### src/rtl/kahan_stream_accum.sv
// Frame-based streaming reduction of LANES signed elements per beat, with a
// compensated accumulator so floor(total/2^FRAC_DROP) stays exact over long frames.
module kahan_stream_accum #(
  parameter int DATA_WIDTH  = 8,
  parameter int LANES       = 8,
  parameter int MAX_BEATS   = 256,
  parameter int FRAC_DROP   = 4,
  parameter int SUM_WIDTH_O = 24,
  parameter int BW          = $clog2(MAX_BEATS + 1)
) (
  input  logic                          clk_i,
  input  logic                          rst_i,
  input  logic [BW-1:0]                 cfg_beats_i,
  input  logic                          cfg_sat_i,
  input  logic                          in_valid_i,
  output logic                          in_ready_o,
  input  logic [LANES*DATA_WIDTH-1:0]   in_vec_i,
  output logic                          out_valid_o,
  input  logic                          out_ready_i,
  output logic signed [SUM_WIDTH_O-1:0] out_sum_o,
  output logic [FRAC_DROP-1:0]          out_comp_o,
  output logic                          out_ovf_o
);
  localparam int SW = DATA_WIDTH + $clog2(LANES);
  localparam int XW = ((SUM_WIDTH_O > SW) ? SUM_WIDTH_O : SW) + 2;

  typedef enum logic [1:0] {IDLE, ACCUM, DRAIN, HOLD} state_t;

  state_t              state_q, state_d;
  logic [BW-1:0]       remaining_q, remaining_d;
  logic                sat_q, sat_d;
  logic                accept, first_beat, last_beat;
  logic [BW-1:0]       n_eff;

  logic [LANES*DATA_WIDTH-1:0] vec_p0_q;
  logic                        vld_p0_q, last_p0_q;
  logic signed [SW-1:0]        lane_sum;
  logic signed [SW-1:0]        s_p1_q;
  logic                        vld_p1_q, last_p1_q;
  logic [FRAC_DROP:0]          t_p2;
  logic signed [XW-1:0]        wide_p2;
  logic signed [SUM_WIDTH_O-1:0] sum_p2_q;
  logic [FRAC_DROP-1:0]        comp_p2_q;
  logic                        ovf_p2_q, last_p2_q;

  function automatic logic [BW-1:0] eff_beats(input logic [BW-1:0] cfg);
    if (cfg == '0)                  return BW'(1);
    else if (cfg > BW'(MAX_BEATS))  return BW'(MAX_BEATS);
    else                            return cfg;
  endfunction

  function automatic logic fits(input logic signed [XW-1:0] v);
    logic [XW-SUM_WIDTH_O:0] hi;
    hi = v[XW-1:SUM_WIDTH_O-1];
    return (&hi) | (~|hi);
  endfunction

  function automatic logic signed [SUM_WIDTH_O-1:0] sat_wrap(input logic signed [XW-1:0] v,
                                                             input logic sat);
    if (fits(v) || !sat) return v[SUM_WIDTH_O-1:0];
    return v[XW-1] ? {1'b1, {(SUM_WIDTH_O-1){1'b0}}} : {1'b0, {(SUM_WIDTH_O-1){1'b1}}};
  endfunction

  assign accept      = in_valid_i & in_ready_o;
  assign n_eff       = eff_beats(cfg_beats_i);
  assign out_valid_o = (state_q == HOLD);
  assign out_sum_o   = sum_p2_q;
  assign out_comp_o  = comp_p2_q;
  assign out_ovf_o   = ovf_p2_q;

  always_comb begin
    state_d     = state_q;
    remaining_d = remaining_q;
    sat_d       = sat_q;
    in_ready_o  = 1'b0;
    first_beat  = 1'b0;
    last_beat   = 1'b0;
    case (state_q)
      IDLE: begin
        in_ready_o = 1'b1;
        if (in_valid_i) begin
          first_beat  = 1'b1;
          sat_d       = cfg_sat_i;
          remaining_d = n_eff - BW'(1);
          if (n_eff == BW'(1)) begin
            last_beat = 1'b1;
            state_d   = DRAIN;
          end else begin
            state_d = ACCUM;
          end
        end
      end
      ACCUM: begin
        in_ready_o = 1'b1;
        if (in_valid_i) begin
          remaining_d = remaining_q - BW'(1);
          if (remaining_q == BW'(1)) begin
            last_beat = 1'b1;
            state_d   = DRAIN;
          end
        end
      end
      DRAIN: if (last_p2_q) state_d = HOLD;
      HOLD:  if (out_ready_i) state_d = IDLE;
      default: state_d = IDLE;
    endcase
  end

  // Stage 1: lane reduction of the captured beat
  always_comb begin
    lane_sum = '0;
    for (int k = 0; k < LANES; k++)
      lane_sum += SW'($signed(vec_p0_q[k*DATA_WIDTH +: DATA_WIDTH]));
  end

  // Stage 2: low bits go to the residual, its carry-out feeds the coarse sum
  always_comb begin
    t_p2    = {1'b0, comp_p2_q} + {1'b0, s_p1_q[FRAC_DROP-1:0]};
    wide_p2 = XW'(sum_p2_q) + XW'(s_p1_q >>> FRAC_DROP) + XW'($signed({1'b0, t_p2[FRAC_DROP]}));
  end

  always_ff @(posedge clk_i) begin
    if (rst_i) begin
      state_q     <= IDLE;
      remaining_q <= '0;
      sat_q       <= 1'b0;
      vld_p0_q    <= 1'b0;
      last_p0_q   <= 1'b0;
      vld_p1_q    <= 1'b0;
      last_p1_q   <= 1'b0;
      last_p2_q   <= 1'b0;
      sum_p2_q    <= '0;
      comp_p2_q   <= '0;
      ovf_p2_q    <= 1'b0;
    end else begin
      state_q     <= state_d;
      remaining_q <= remaining_d;
      sat_q       <= sat_d;
      vld_p0_q    <= accept;
      last_p0_q   <= accept & last_beat;
      vld_p1_q    <= vld_p0_q;
      last_p1_q   <= last_p0_q;
      last_p2_q   <= last_p1_q;
      if (accept && first_beat) begin
        sum_p2_q  <= '0;
        comp_p2_q <= '0;
        ovf_p2_q  <= 1'b0;
      end else if (vld_p1_q) begin
        sum_p2_q  <= sat_wrap(wide_p2, sat_q);
        comp_p2_q <= t_p2[FRAC_DROP-1:0];
        ovf_p2_q  <= ovf_p2_q | ~fits(wide_p2);
      end
    end
  end

  always_ff @(posedge clk_i) begin
    if (accept)   vec_p0_q <= in_vec_i;
    if (vld_p0_q) s_p1_q   <= lane_sum;
  end

endmodule

### config.mk
export PLATFORM = ihp-sg13g2
export DESIGN_NAME = kahan_stream_accum
export DESIGN_NICKNAME = d
export VERILOG_FILES = /design/src/rtl/kahan_stream_accum.sv
export SDC_FILE = /design/constraint.sdc
export NUM_CORES = 1
export LEC_CHECK = 0
export ABC_CLOCK_PERIOD_IN_PS = 3380
export CORE_MARGIN = 20
export CORE_UTILIZATION = 28
export CTS_CLUSTER_SIZE = 5
export DETAILED_ROUTE_END_ITERATION = 6
export DONT_BUFFER_PORTS = 1
export GPL_TIMING_DRIVEN = 0
export PLACE_DENSITY_LB_ADDON = 0.08
export SETUP_SLACK_MARGIN = 0.3
export SYNTH_ARGS = -nofsm -noshare
export SYNTH_HDL_FRONTEND = slang
export SYNTH_SLANG_ARGS = --single-unit
### constraint.sdc
create_clock -name clk_i -period 3.38 [get_ports clk_i]
set_input_delay 0.338 -clock clk_i [delete_from_list [all_inputs] [get_ports clk_i]]
set_output_delay 0.338 -clock clk_i [all_outputs]
set_load 0.005 [all_outputs]
# Word level (Yosys, flattened, before mapping)
# Index checks and enable logic that the tools add are counted.
[classes]
addsub = 12
n_reduce_logical = 14
bitwise_logic = 5
mux = 27
magnitude_cmp = 1
eq_ne = 10
[ops]
columns = ["operator", "count"]
rows = [
  ["24-bit two-way mux", 3],
  ["11-bit by 8-bit adder with 11-bit output", 4],
  ["9-bit two-way mux", 4],
  ["25-bit by 2-bit adder with 26-bit output", 1],
  ["24-bit by 7-bit adder with 25-bit output", 1],
  ["9-bit by 1-bit equality test with 1-bit output, second input constant", 2],
  ["9-bit one-hot mux with 2 select lines", 1],
  ["9-bit by 1-bit subtractor with 9-bit output, second input constant", 2],
  ["2-bit two-way mux", 6],
  ["10-bit by 8-bit adder with 11-bit output", 1],
  ["1-bit two-way mux", 11],
  ["9-bit by 8-bit adder with 10-bit output", 1],
  ["8-bit by 8-bit adder with 9-bit output", 1],
  ["9-bit > comparator, second input constant", 1],
  ["9-bit zero test", 1],
  ["2-bit != test, second input constant", 4],
  ["2-bit one-hot mux with 4 select lines", 1],
  ["3-bit AND reduction", 2],
  ["4-bit by 4-bit adder with 5-bit output", 1],
  ["5-bit AND reduction", 1],
  ["2-bit equality test, second input constant", 2],
  ["2-bit OR reduction", 2],
  ["3-bit OR reduction", 1],
  ["1-bit AND", 2],
  ["other kinds (11)", 13],
]
[totals]
in_bits = 78
output_inout_bits = 31
word_cells = 82
regBits = 121

# Longest topological paths before layout
# Gate-level depths: netlist of the first run.
[logic_depth]
word_depth = 11
mapped_depth = 17
ltp_nobuf = 14

# Least setup slack after synthesis of the first run
# Ideal clock, no wire load.
[synth_path]
path_kind = "flip-flop to flip-flop"
from = "reg vec_p0_q[33]"
to = "reg s_p1_q[9]"
path_buffers = 0
t_required_ps = 3258
t_arrival_ps = 2168
setup_ps = 122
synth_period_minus_slack_ps = 2289
stages_incl_launch_ff = 15
path_slack_ps = 1091
cell_sequence = "dfrbpq_1 > xnor2_1 > xnor2_1 > xnor2_1 > xnor2_1 > nor4_2 > nand3_1 > a22oi_1 > nand3_1 > a221oi_1 > o21ai_1 > o21ai_1 > a21oi_2 > xnor2_1 > mux2_1"
[synth_between]
elab_chain_len = 4
[synth_rtl]
columns = ["item", "line", "source"]
rows = [
  ["start, declared", "35", "logic [LANES*DATA_WIDTH-1:0] vec_p0_q;"],
  ["start signal, assigned", "157", "if (accept) vec_p0_q <= in_vec_i;"],
  ["11-bit by 8-bit adder with 11-bit output (4 in series)", "113", "lane_sum += SW'($signed(vec_p0_q[k*DATA_WIDTH +: DATA_WIDTH]));"],
  ["end signal, assigned", "158", "if (vld_p0_q) s_p1_q <= lane_sum;"],
  ["end, declared", "38", "logic signed [SW-1:0] s_p1_q;"],
]
# No other way between the ends.
# A chain may end at the register's enable or synchronous reset.

# Final worst setup path of the first run
[layout_path]
from = "reg comp_p2_q[1] (netlist: out_comp_o[1])"
to = "reg sum_p2_q[12] (netlist: out_sum_o[12])"
[layout_between]
elab_chain_len = 11
elab_cells_between_ends = 14
cone_classes = "2 x add/sub; 7 x mux; 1 x bitwise; 4 x reduce/logical"
[layout_rtl]
columns = ["item", "line", "source"]
rows = [
  ["start, declared", "43", "logic [FRAC_DROP-1:0] comp_p2_q;"],
  ["start signal, assigned", "150", "comp_p2_q <= t_p2[FRAC_DROP-1:0];"],
  ["4-bit by 4-bit adder with 5-bit output *", "118", "t_p2 = {1'b0, comp_p2_q} + {1'b0, s_p1_q[FRAC_DROP-1:0]};"],
  ["25-bit by 2-bit adder with 26-bit output *", "119", "wide_p2 = XW'(sum_p2_q) + XW'(s_p1_q >>> FRAC_DROP) + XW'($signed({1'b0, t_p2[FRAC_DROP]}));"],
  ["3-bit OR reduction", "55", "return (&hi) | (~|hi);"],
  ["1-bit zero test", "55", ""],
  ["1-bit OR", "55", ""],
  ["1-bit logical OR", "60", "if (fits(v) || !sat) return v[SUM_WIDTH_O-1:0];"],
  ["1-bit two-way mux", "60", ""],
  ["1-bit two-way mux", "148", "end else if (vld_p1_q) begin"],
  ["1-bit two-way mux", "144", "if (accept && first_beat) begin"],
  ["1-bit two-way mux", "123", "if (rst_i) begin"],
  ["24-bit two-way mux *", "61", "return v[XW-1] ? {1'b1, {(SUM_WIDTH_O-1){1'b0}}} : {1'b0, {(SUM_WIDTH_O-1){1'b1}}};"],
  ["end signal, assigned", "149", "sum_p2_q <= sat_wrap(wide_p2, sat_q);"],
  ["end, declared", "42", "logic signed [SUM_WIDTH_O-1:0] sum_p2_q;"],
]
# Mark *: on every way between the ends. The rest lies on a longest branch, timed or not. The select of a mux whose other input is x is not followed.

==> results.py, run 1 <==
metrics = {
    "die": {
        "die_area_mm2": 0.0764,
        "io_pins": 109,
        "core_mm2": 0.0545,
        "fp-row-count": 61,
        "initial_core_util": 0.287,
        "die_h_um": 276,
        "n_tap_cell": 0,
        "die_w_um": 276,
    },
    "global_routing": {
        "grt_pass1_wl_mm": 53.6,
        "antenna_found_initial": 0,
        "grt_pass1_vias": 7837,
        "gr-usage-all-layers": 0.0615,
        "grt_max_degree": 17,
        "overflow": 0,
    },
    "layout": {
        "layout_common_cells": "121 x dfrbpq_1, 121 x tiehi, 107 x nor2_1",
        "syn2layout_area_growth_pct": 17.3,
        "drive_above_1_share": 0.0502,
        "num_antenna_cells": 0,
        "fin_nets": 1348,
        "final_util": 0.337,
    },
    "clock_tree": {
        "insertion_delay_ns": 0.37,
        "htreeDepth": 5,
        "cts_tree": "done",
        "clk_pin_slew_ns": 0.03,
        "cts_buffer_depth": 3,
        "cts_inserted_buffers": 49,
        "clock-sinks": 121,
        "clockRootBuffer": "buf_8",
    },
    "setup_path": {
        "crit_path_max_incr_delay_ns": 0.24,
        "critPathSlowestCell": "a221oi_1",
        "cp_common_cell": "o21ai_1",
        "critPathTopFamily": "compound AO/OA/AOI/OAI gates",
        "critPathCaptureType": "register",
        "worstPathArrival_ns": 3.09,
        "start_kind": "register",
        "critPathRequiredTime_ns": 3.62,
        "crit_path_cell_trace": "a22oi_1 -> or3_1 -> nand3_1 -> a221oi_1 -> o21ai_1 -> a221oi_1 -> o21ai_1 -> a21oi_2 -> a21oi_2 -> nand2b_1 -> buf_2 -> buf_1 -> buf_1 -> buf_2 -> o21ai_1 -> a21oi_1",
        "crit_buf_inv": 4,
        "crit_type": "register to register",
        "path_max_fanout": 8,
    },
    "sta": {
        "holdWs_ns": 0.0646,
        "drv_fanout": 1,
        "finClkSkew_ns": 0.00704,
        "fin_crit_ns": 2.84,
        "final_hold_viol_count": 0,
        "maxSlewViolCount": 0,
        "period_share": 0.841,
        "setup_ws_ns": 0.538,
        "rsz0062_at_grt": "no",
        "timing.slew.headroom": 0.823,
        "tightestPinTransition_ns": 0.445,
        "fmax_mhz": 352,
        "tns_ns": 0,
        "finalSetupViolCount": 0,
    },
    "detailed_routing": {
        "routed-via-count": 7584,
        "post_drt_wl_per_cell_um": 28.1,
        "finalWirelength_mm": 35.9,
        "drt_iter0_drc": 228,
        "drc": 0,
        "viasPerCell": 5.95,
        "firstDrtPassIters": 5,
        "ant_nets": 0,
    },
    "pwr": {
        "total_power_uw": 7520,
        "p_leak_uw": 2.33,
        "peakVddDrop_uv": 5200,
        "powerDensity_mw_per_mm2": 410,
    },
    "synth": {
        "ys_warn_count": 1,
        "ys_seq_area_frac": 0.379,
        "yosysUniqueCellTypes": 31,
        "synth_seq_cells": 121,
        "netlist_area_mm2": 0.0156,
        "avgSynthCellArea_um2": 14.8,
        "synth_comb_area_leader": "simple AND/OR/NAND/NOR gates",
        "synth.area.mux_share": 0.0789,
        "yosysTopAreaCellShare": 0.379,
        "synthSimpleGateAreaFrac": 0.208,
        "synthTopCellsByArea": "dfrbpq_1 38%, xnor2_1 8.3%, mux2_1 7.9%, a21oi_1 5.2%, nor2_1 5.0%",
        "yosys.area.top_type": "dfrbpq_1",
        "synth_compound_area_frac": 0.174,
        "netlist_instances": 1060,
        "synth-xor-area-share": 0.115,
    },
    "run_status": {
        "outcome": "finished, violations left",
        "violations": "fanout limit",
    },
    "place": {
        "port_buffers": 0,
        "dp_slack_ns": 0.406,
        "place_congestion": 0.484,
        "hpwl_mm": 27.9,
    },
    "min_path": {
        "hold_class": "primary input to register",
    },
    "job": {
        "maxCapViolations": 0,
    },
}
synthesized netlist by cell type (all sizes together):
cell / count
dfrbpq: 121
nor2: 108
a21oi: 91
xnor2: 89
o21ai: 85
mux2: 68
nand2: 67
buf: 64
nor3: 45
inv: 40
xor2: 35
a22oi: 33
a21o: 32
nand3: 28
and2: 27
a221oi: 24
nand2b: 24
or2: 17
nor2b: 15
nor4: 14
or3: 12
and3: 6
nand3b: 6
nand4: 4
or4: 3
and4: 1
tiehi: 1
per-layer routing:
metal	wire (um)	track usage
Metal5	0	0
Metal4	410	0
Metal3	17200	0.108
Metal2	18300	0.141
layout make-up:
cell class                      count  area (um^2)
Tie cell                          121          878
Clock inverter                      7         38.1
Fill cell                        3623        36100
Buffer                             64          477
Multi-Input combinational cell    834         9020
Clock buffer                       49         1500
Timing Repair Buffer               39          294
Sequential cell                   121         5930
Inverter                           40          218
through the flow:
step                      cells  cell area [um^2]
after floorplan            1180             16500
after global placement     1180             16500
after detailed placement   1213             16800
after CTS                  1269             18300
after global routing       1275             18400
final                      1275             18400
kinds of logic after synthesis:
| group | after synthesis |
|---|---|
| buffers and inverters | 104 |
| other | 1 |
| DFF | 121 |
| muxes | 68 |
| and+or+nand+nor | 377 |
| xor gates and xnor gates | 124 |
| AOI/OAI and AO/OA | 265 |
where the power goes:
group          total (uW)  switching (uW)  internal (uW)
sequential           2320             122           2200
combinational        3180            1810           1370
clock                2020             614           1410
total                7520            2540           4970
path summary, 6_finish.rpt:
path         cells after the start            end  slack, ns     startpoint
max reg2reg                     16  out_sum_o[12]       0.54  out_comp_o[1]
min                              2   vec_p0_q[53]       0.06   in_vec_i[53]
min reg2reg                      1      last_p2_q       0.26      last_p1_q
max                             16  out_sum_o[12]       0.54  out_comp_o[1]
sequential cells by signal (all words and copies together) (netlist names):
register,flops
vec_p0_q,64
out_sum_o,24
s_p1_q,11
remaining_q,9
out_comp_o,4
state_q,2
last_p0_q,1
last_p1_q,1
last_p2_q,1
out_ovf_o,1
sat_q,1
vld_p0_q,1
vld_p1_q,1
timing repair:
action,4_1_cts,5_1_grt
hold buffers,0,0
setup endpoints to repair,0,18
gates resized for setup,0,5
setup buffers,0,6
No activity file was read; power rests on OpenSTA's default activity.
==> run 2, diff against run 1 <==
--- a/config.mk
+++ b/config.mk
@@ -5,7 +5,8 @@
 export SDC_FILE = /design/constraint.sdc
 export NUM_CORES = 1
 export LEC_CHECK = 0
-export ABC_CLOCK_PERIOD_IN_PS = 3380
+export ABC_AREA = 1
+export ABC_CLOCK_PERIOD_IN_PS = 2400
 export CORE_MARGIN = 20
 export CORE_UTILIZATION = 28
 export CTS_CLUSTER_SIZE = 5
==> constraint.sdc (replaced) <==
create_clock -name clk_i -period 2.4 [get_ports clk_i]
set_input_delay 0.24 -clock clk_i [delete_from_list [all_inputs] [get_ports clk_i]]
set_output_delay 0.24 -clock clk_i [all_outputs]
set_load 0.005 [all_outputs]
==> run 2 against run 1 <==
The flow finishes with violations (fanout limit, setup timing). Clock skew grew 0.0011 ns. Worst setup slack lost 0.89 ns. Register-to-register slack lost 0.89 ns. Final cell count grew 21%. Die area shrank 2.7%. Flip-flop and latch count is the same. Via count grew 3.9%. Utilization grew 4.5 points. Final area grew 9.8%. Synthesized cell count grew 9.5%. Global-route usage grew 0.14 points. Critical path type unchanged. Highest routed layer unchanged.
==> results.py, run 2 <==
metrics = {
    "run_status": {
        "outcome": "finished, violations left",
        "violations": "fanout limit, setup timing",
    },
    "synth": {
        "yosysUniqueCellTypes": 33,
        "synth_ff_type": "dfrbpq_1",
        "ys_warn_count": 1,
        "yosys.area.top_type": "dfrbpq_1",
        "yosysTopAreaCellShare": 0.391,
        "ys_top_cells_by_count": "190 x nand2_1, 163 x inv_1, 159 x a21oi_1",
        "synthTopCellsByArea": "dfrbpq_1 39%, a21oi_1 9.5%, nand2_1 9.1%, xnor2_1 6.1%, inv_1 5.9%",
        "netlist_instances": 1161,
        "netlist_area_mm2": 0.0151,
        "avgSynthCellArea_um2": 13.0,
        "yosysMostFrequentCell": "nand2_1",
        "synth_seq_cells": 121,
        "ys_seq_area_frac": 0.391,
    },
    "global_routing": {
        "gr-usage-all-layers": 0.0628,
        "grt_pass1_wl_mm": 53.3,
        "grt_pass1_vias": 8263,
        "overflow": 0,
        "antenna_found_initial": 0,
        "grt_max_degree": 17,
    },
    "layout": {
        "fillers": 3482,
        "largest_reg_flops": 64,
        "seqCellArea_mm2": 0.00594,
        "syn2layout_area_growth_pct": 33.0,
        "layout_commonest_cell": "inv_1",
        "multiInputGateArea_mm2": 0.00820,
        "final_area_mm2": 0.0201,
        "drive_above_1_share": 0.144,
        "top_register": "vec_p0_q",
        "num_antenna_cells": 0,
        "fin_nets": 1618,
        "layout_common_cells": "170 x inv_1, 150 x nand2_1, 135 x a21oi_1",
    },
    "setup_path": {
        "critPathSlowestCell": "dfrbpq_2",
        "start_kind": "register",
        "critPathCaptureType": "register",
        "crit_type": "register to register",
        "worstPathArrival_ns": 2.99,
        "cp_common_cell": "buf_2",
        "path_max_fanout": 3,
        "r2r-end": "out_comp_o[3]",
        "crit_path_max_incr_delay_ns": 0.23,
        "rr_startpoint": "out_comp_o[0]",
        "ff2ff_setup_slack_ns": -0.35,
        "reg2reg_depth": 33,
        "critPathRequiredTime_ns": 2.64,
    },
    "sta": {
        "rsz0062_at_grt": "yes",
        "period_share": 1.15,
        "fmax_mhz": 364,
        "tns_ns": -3.09,
        "final_hold_viol_count": 0,
        "timing.slew.headroom": 0.859,
        "finalSetupViolCount": 24,
        "holdWs_ns": 0.0545,
        "tightestPinTransition_ns": 0.353,
        "maxSlewViolCount": 0,
        "fin_crit_ns": 2.75,
        "setup_ws_ns": -0.350,
        "drv_fanout": 1,
        "finClkSkew_ns": 0.00816,
    },
    "die": {
        "io_pins": 109,
        "fp-row-count": 60,
        "initial_core_util": 0.287,
        "core_mm2": 0.0527,
        "die_w_um": 273,
        "die_h_um": 273,
        "die_area_mm2": 0.0743,
        "n_tap_cell": 0,
    },
    "place": {
        "place_congestion": 0.498,
        "hpwl_mm": 26.9,
        "port_buffers": 0,
        "dp_slack_ns": -0.432,
        "dpl_cell_area_mm2": 0.0162,
    },
    "min_path": {
        "hold_depth": 3,
        "hold_path_end": "last_p0_q",
        "hold_path.startpoint": "cfg_beats_i[1]",
        "hold_class": "primary input to register",
    },
    "detailed_routing": {
        "viasPerCell": 5.10,
        "post_drt_wl_per_cell_um": 22.8,
        "wl_metal4_um": 903,
        "firstDrtPassIters": 4,
        "drc": 0,
        "finalWirelength_mm": 35.2,
        "routed-via-count": 7883,
        "metal2Wirelength_mm": 18.3,
        "ant_nets": 0,
        "drt_iter0_drc": 269,
        "wl_metal3_mm": 16.0,
    },
    "clock_tree": {
        "clock-sinks": 121,
        "cts_buffer_depth": 3,
        "cts_inserted_buffers": 49,
        "clk_pin_slew_ns": 0.02,
        "insertion_delay_ns": 0.37,
        "htreeDepth": 5,
        "cts_tree": "done",
        "clockRootBuffer": "buf_8",
    },
    "job": {
        "maxCapViolations": 0,
    },
}
[run 2: cell types whose count changed in the layout (fill, tap and decap cells not counted), moves of 25 or more]
cell	delta
a21o_1	-30
a21oi_1	+47
a22oi_1	-33
buf_1	+34
buf_2	+25
dlygate4sd3_1	+65
inv_1	+123
mux2_1	-53
nand2_1	+83
nand2_2	+80
nand3_1	+31
nor3_1	-39
xnor2_1	-25
[run 2: layer usage]
metal,global-route usage,vias up,part of all wire
Metal5,0,-,0
Metal4,0.00204,0,0.026
Metal3,0.106,91,0.46
Metal1,-,4413,-
Metal2,0.147,3379,0.52
[run 2: stage by stage]
stage / util / std cells
6_report: 0.382 / 1545
5_1_grt: 0.382 / 1545
4_1_cts: 0.377 / 1522
3_5_place_dp: 0.308 / 1312
3_3_place_gp: 0.304 / 1281
2_1_floorplan: - / 1281
[run 2: worst max-delay path: cells and delay by family, from the launching register on]
family                    cells  cell delay (ns)
xor gates and xnor gates      1             0.08
AOI/OAI and AO/OA             2             0.18
DFF                           1             0.23
buffers and inverters        27             1.94
and+or+nand+nor               3             0.17
[run 2: cell type report]
cell class                 instances  area share
multi-input combinational        838       0.407
sequential                       121       0.295
timing repair buffer             208       0.114
clock buffer                      49      0.0747
inverter                         167      0.0455
tie                              121      0.0436
buffer                            34      0.0192
clock inverter                     7     0.00189
[run 2: how the worst max path moves through the flow]
stage                       start  cells after the start       endpoint  slack, ns
global route        out_comp_o[0]                     33  out_comp_o[3]      -0.49
CTS                  vec_p0_q[12]                     24     s_p1_q[10]    -0.0007
finish              out_comp_o[0]                     33  out_comp_o[3]      -0.35
detailed placement     s_p1_q[10]                     19  out_sum_o[21]      -0.43
floorplan           out_comp_o[0]                     27  out_sum_o[16]       0.39
global placement    out_comp_o[0]                     28  out_sum_o[21]      -0.20
[run 2: repair_timing]
| item | CTS | global route |
|---|---|---|
| pin swaps | 22 | 41 |
| setup buffers | 89 | 23 |
| endpoints found under the hold margin | 65 | 0 |
| resized for setup | 74 | 46 |
| setup endpoints to repair | 30 | 33 |
| hold buffers | 65 | 0 |
| cloned | 0 | 0 |
[run 2: cell families (layout without fill, tap and decap cells)]
group           count (synthesis)  in the layout  share of synthesized area
xor+xnor                      110            110                      0.105
buf+inv                       201            465                     0.0854
mux                            16             16                     0.0193
simple gates                  480            480                      0.257
flops                         121            121                      0.391
compound gates                232            232                      0.141
other cells                     1            121                   0.000479
Power of run 2 is not shown: default switching activity piles up to over one toggle a cycle in this logic, so the estimate is an artifact.
==> run 3, diff against run 2 <==
--- a/config.mk
+++ b/config.mk
@@ -6,7 +6,9 @@
 export NUM_CORES = 1
 export LEC_CHECK = 0
 export ABC_AREA = 1
-export ABC_CLOCK_PERIOD_IN_PS = 2400
+export ABC_CLOCK_PERIOD_IN_PS = 2650
+export CELL_PAD_IN_SITES_DETAIL_PLACEMENT = 2
+export CELL_PAD_IN_SITES_GLOBAL_PLACEMENT = 2
 export CORE_MARGIN = 20
 export CORE_UTILIZATION = 28
 export CTS_CLUSTER_SIZE = 5
==> constraint.sdc (replaced) <==
create_clock -name clk_i -period 2.65 [get_ports clk_i]
set_input_delay 0.265 -clock clk_i [delete_from_list [all_inputs] [get_ports clk_i]]
set_output_delay 0.265 -clock clk_i [all_outputs]
set_load 0.005 [all_outputs]
==> run 3 against run 2 <==
Utilization is 0.46 points higher. Highest routed layer is now Metal5. Non-clock buffer count is 20 higher. Critical path depth stayed put. Die area stayed put. Final area is 1.2% higher. Register-to-register slack better by 0.14 ns. Count of clock-buffer cells in the layout stayed put. Global-route usage is 1.3 points higher. The flow still finishes with violations (fanout limit, setup timing).
==> results.py, run 3 (synthesis gave the netlist of run 2 again) <==
metrics = {
    "die": {
        "die_h_um": 273,
        "n_tap_cell": 0,
        "fp-row-count": 60,
        "die_area_mm2": 0.0743,
        "initial_core_util": 0.287,
        "io_pins": 109,
        "core_mm2": 0.0527,
        "die_w_um": 273,
    },
    "detailed_routing": {
        "drt_iter0_drc": 291,
        "drc": 0,
        "top_layer": "Metal5",
        "post_drt_wl_per_cell_um": 27.7,
        "viasPerCell": 5.29,
        "ant_nets": 0,
        "wl_metal3_mm": 18.9,
        "wl_metal4_um": 446,
        "firstDrtPassIters": 4,
        "finalWirelength_mm": 43.3,
        "metal2Wirelength_mm": 24.0,
        "routed-via-count": 8275,
    },
    "global_routing": {
        "grt_pass1_wl_mm": 63.7,
        "antenna_found_initial": 0,
        "grt_max_degree": 17,
        "gr-usage-all-layers": 0.0758,
        "grt_pass1_vias": 8973,
        "overflow": 0,
    },
    "layout": {
        "layout.cells.non_filler": 1565,
        "largest_reg_flops": 64,
        "drive_above_1_share": 0.162,
        "final_area_mm2": 0.0204,
        "multiInputGateArea_mm2": 0.00824,
        "syn2layout_area_growth_pct": 34.6,
        "layout_commonest_cell": "inv_1",
        "fillers": 3684,
        "num_antenna_cells": 0,
        "fin_nets": 1638,
        "seqCellArea_mm2": 0.00595,
        "layout_common_cells": "169 x inv_1, 146 x nand2_1, 140 x buf_1",
        "top_register": "vec_p0_q",
    },
    "run_status": {
        "violations": "fanout limit, setup timing",
        "outcome": "finished, violations left",
    },
    "setup_path": {
        "critPathRequiredTime_ns": 2.90,
        "start_kind": "register",
        "critPathSlowestCell": "dfrbpq_2",
        "crit_type": "register to register",
        "cp_common_cell": "buf_1",
        "crit_path_max_incr_delay_ns": 0.22,
        "worstPathArrival_ns": 3.11,
        "rr_startpoint": "out_comp_o[0]",
        "critPathCaptureType": "register",
        "path_max_fanout": 3,
        "cp-startpoint": "out_comp_o[0]",
    },
    "place": {
        "hpwl_mm": 31.0,
        "dpl_cell_area_mm2": 0.0162,
        "dp_slack_ns": -0.190,
        "port_buffers": 0,
        "place_congestion": 0.501,
        "place_inst": 1312,
    },
    "sta": {
        "finClkSkew_ns": 0.00979,
        "timing.slew.headroom": 0.849,
        "maxSlewViolCount": 0,
        "final_hold_viol_count": 0,
        "period_share": 1.08,
        "fmax_mhz": 350,
        "fin_crit_ns": 2.86,
        "finalSetupViolCount": 6,
        "tightestPinTransition_ns": 0.379,
        "rsz0062_at_grt": "yes",
        "setup_ws_ns": -0.210,
        "drv_fanout": 1,
    },
    "clock_tree": {
        "htreeDepth": 5,
        "clockRootBuffer": "buf_8",
        "cts_buffer_depth": 3,
        "insertion_delay_ns": 0.37,
        "clock-sinks": 121,
        "cts_tree": "done",
        "cts_inserted_buffers": 49,
        "clk_pin_slew_ns": 0.03,
    },
    "job": {
        "maxCapViolations": 0,
    },
    "min_path": {
        "hold_class": "primary input to register",
        "hold_path.startpoint": "in_vec_i[63]",
    },
}
-- run 3: final timing paths --
| kind | cells after the start | end | slack (ns) |
|---|---|---|---|
| min | 2 | vec_p0_q[63] | 0.03 |
| max | 33 | out_sum_o[0] | -0.21 |
| min reg2reg | 1 | last_p1_q | 0.27 |
| max reg2reg | 33 | out_sum_o[0] | -0.21 |
-- run 3: final cells by class --
cell class,count,share of cell area
Buffer,34,0.0190
Clock buffer,49,0.0738
Clock inverter,7,0.00187
Inverter,167,0.0450
Multi-Input combinational cell,838,0.404
Sequential cell,121,0.292
Tie cell,121,0.0431
Timing Repair Buffer,228,0.122
-- run 3: critical path: cells and delay by family (launching register included) --
| kind | cells | cell delay, ns |
|---|---|---|
| simple gates | 6 | 0.39 |
| compound gates | 2 | 0.25 |
| buf+inv | 24 | 1.74 |
| xor+xnor | 1 | 0.14 |
| flops | 1 | 0.22 |
-- run 3: stage by stage --
step	TNS [ns]	utilization	hold WS [ns]
final	-0.458	0.387	0.0252
after global routing	-5.52	0.387	0.00180
after CTS	0	0.375	0.000924
after detailed placement	-2.54	0.308	0.256
after global placement	0	0.304	0.249
after floorplan	0	-	0.246
-- run 3: routing by layer --
metal / vias up / track usage
Metal5: - / 0
Metal4: 2 / 0.000931
Metal3: 59 / 0.123
Metal2: 3750 / 0.186
Metal1: 4464 / -
-- run 3: repair_timing --
action,CTS,global route
resized for setup,64,91
setup endpoints to repair,28,32
hold endpoints to repair,51,6
hold buffers,51,6
setup buffers,115,25
pin swaps,24,48
Power of run 3 is left out for the same reason.
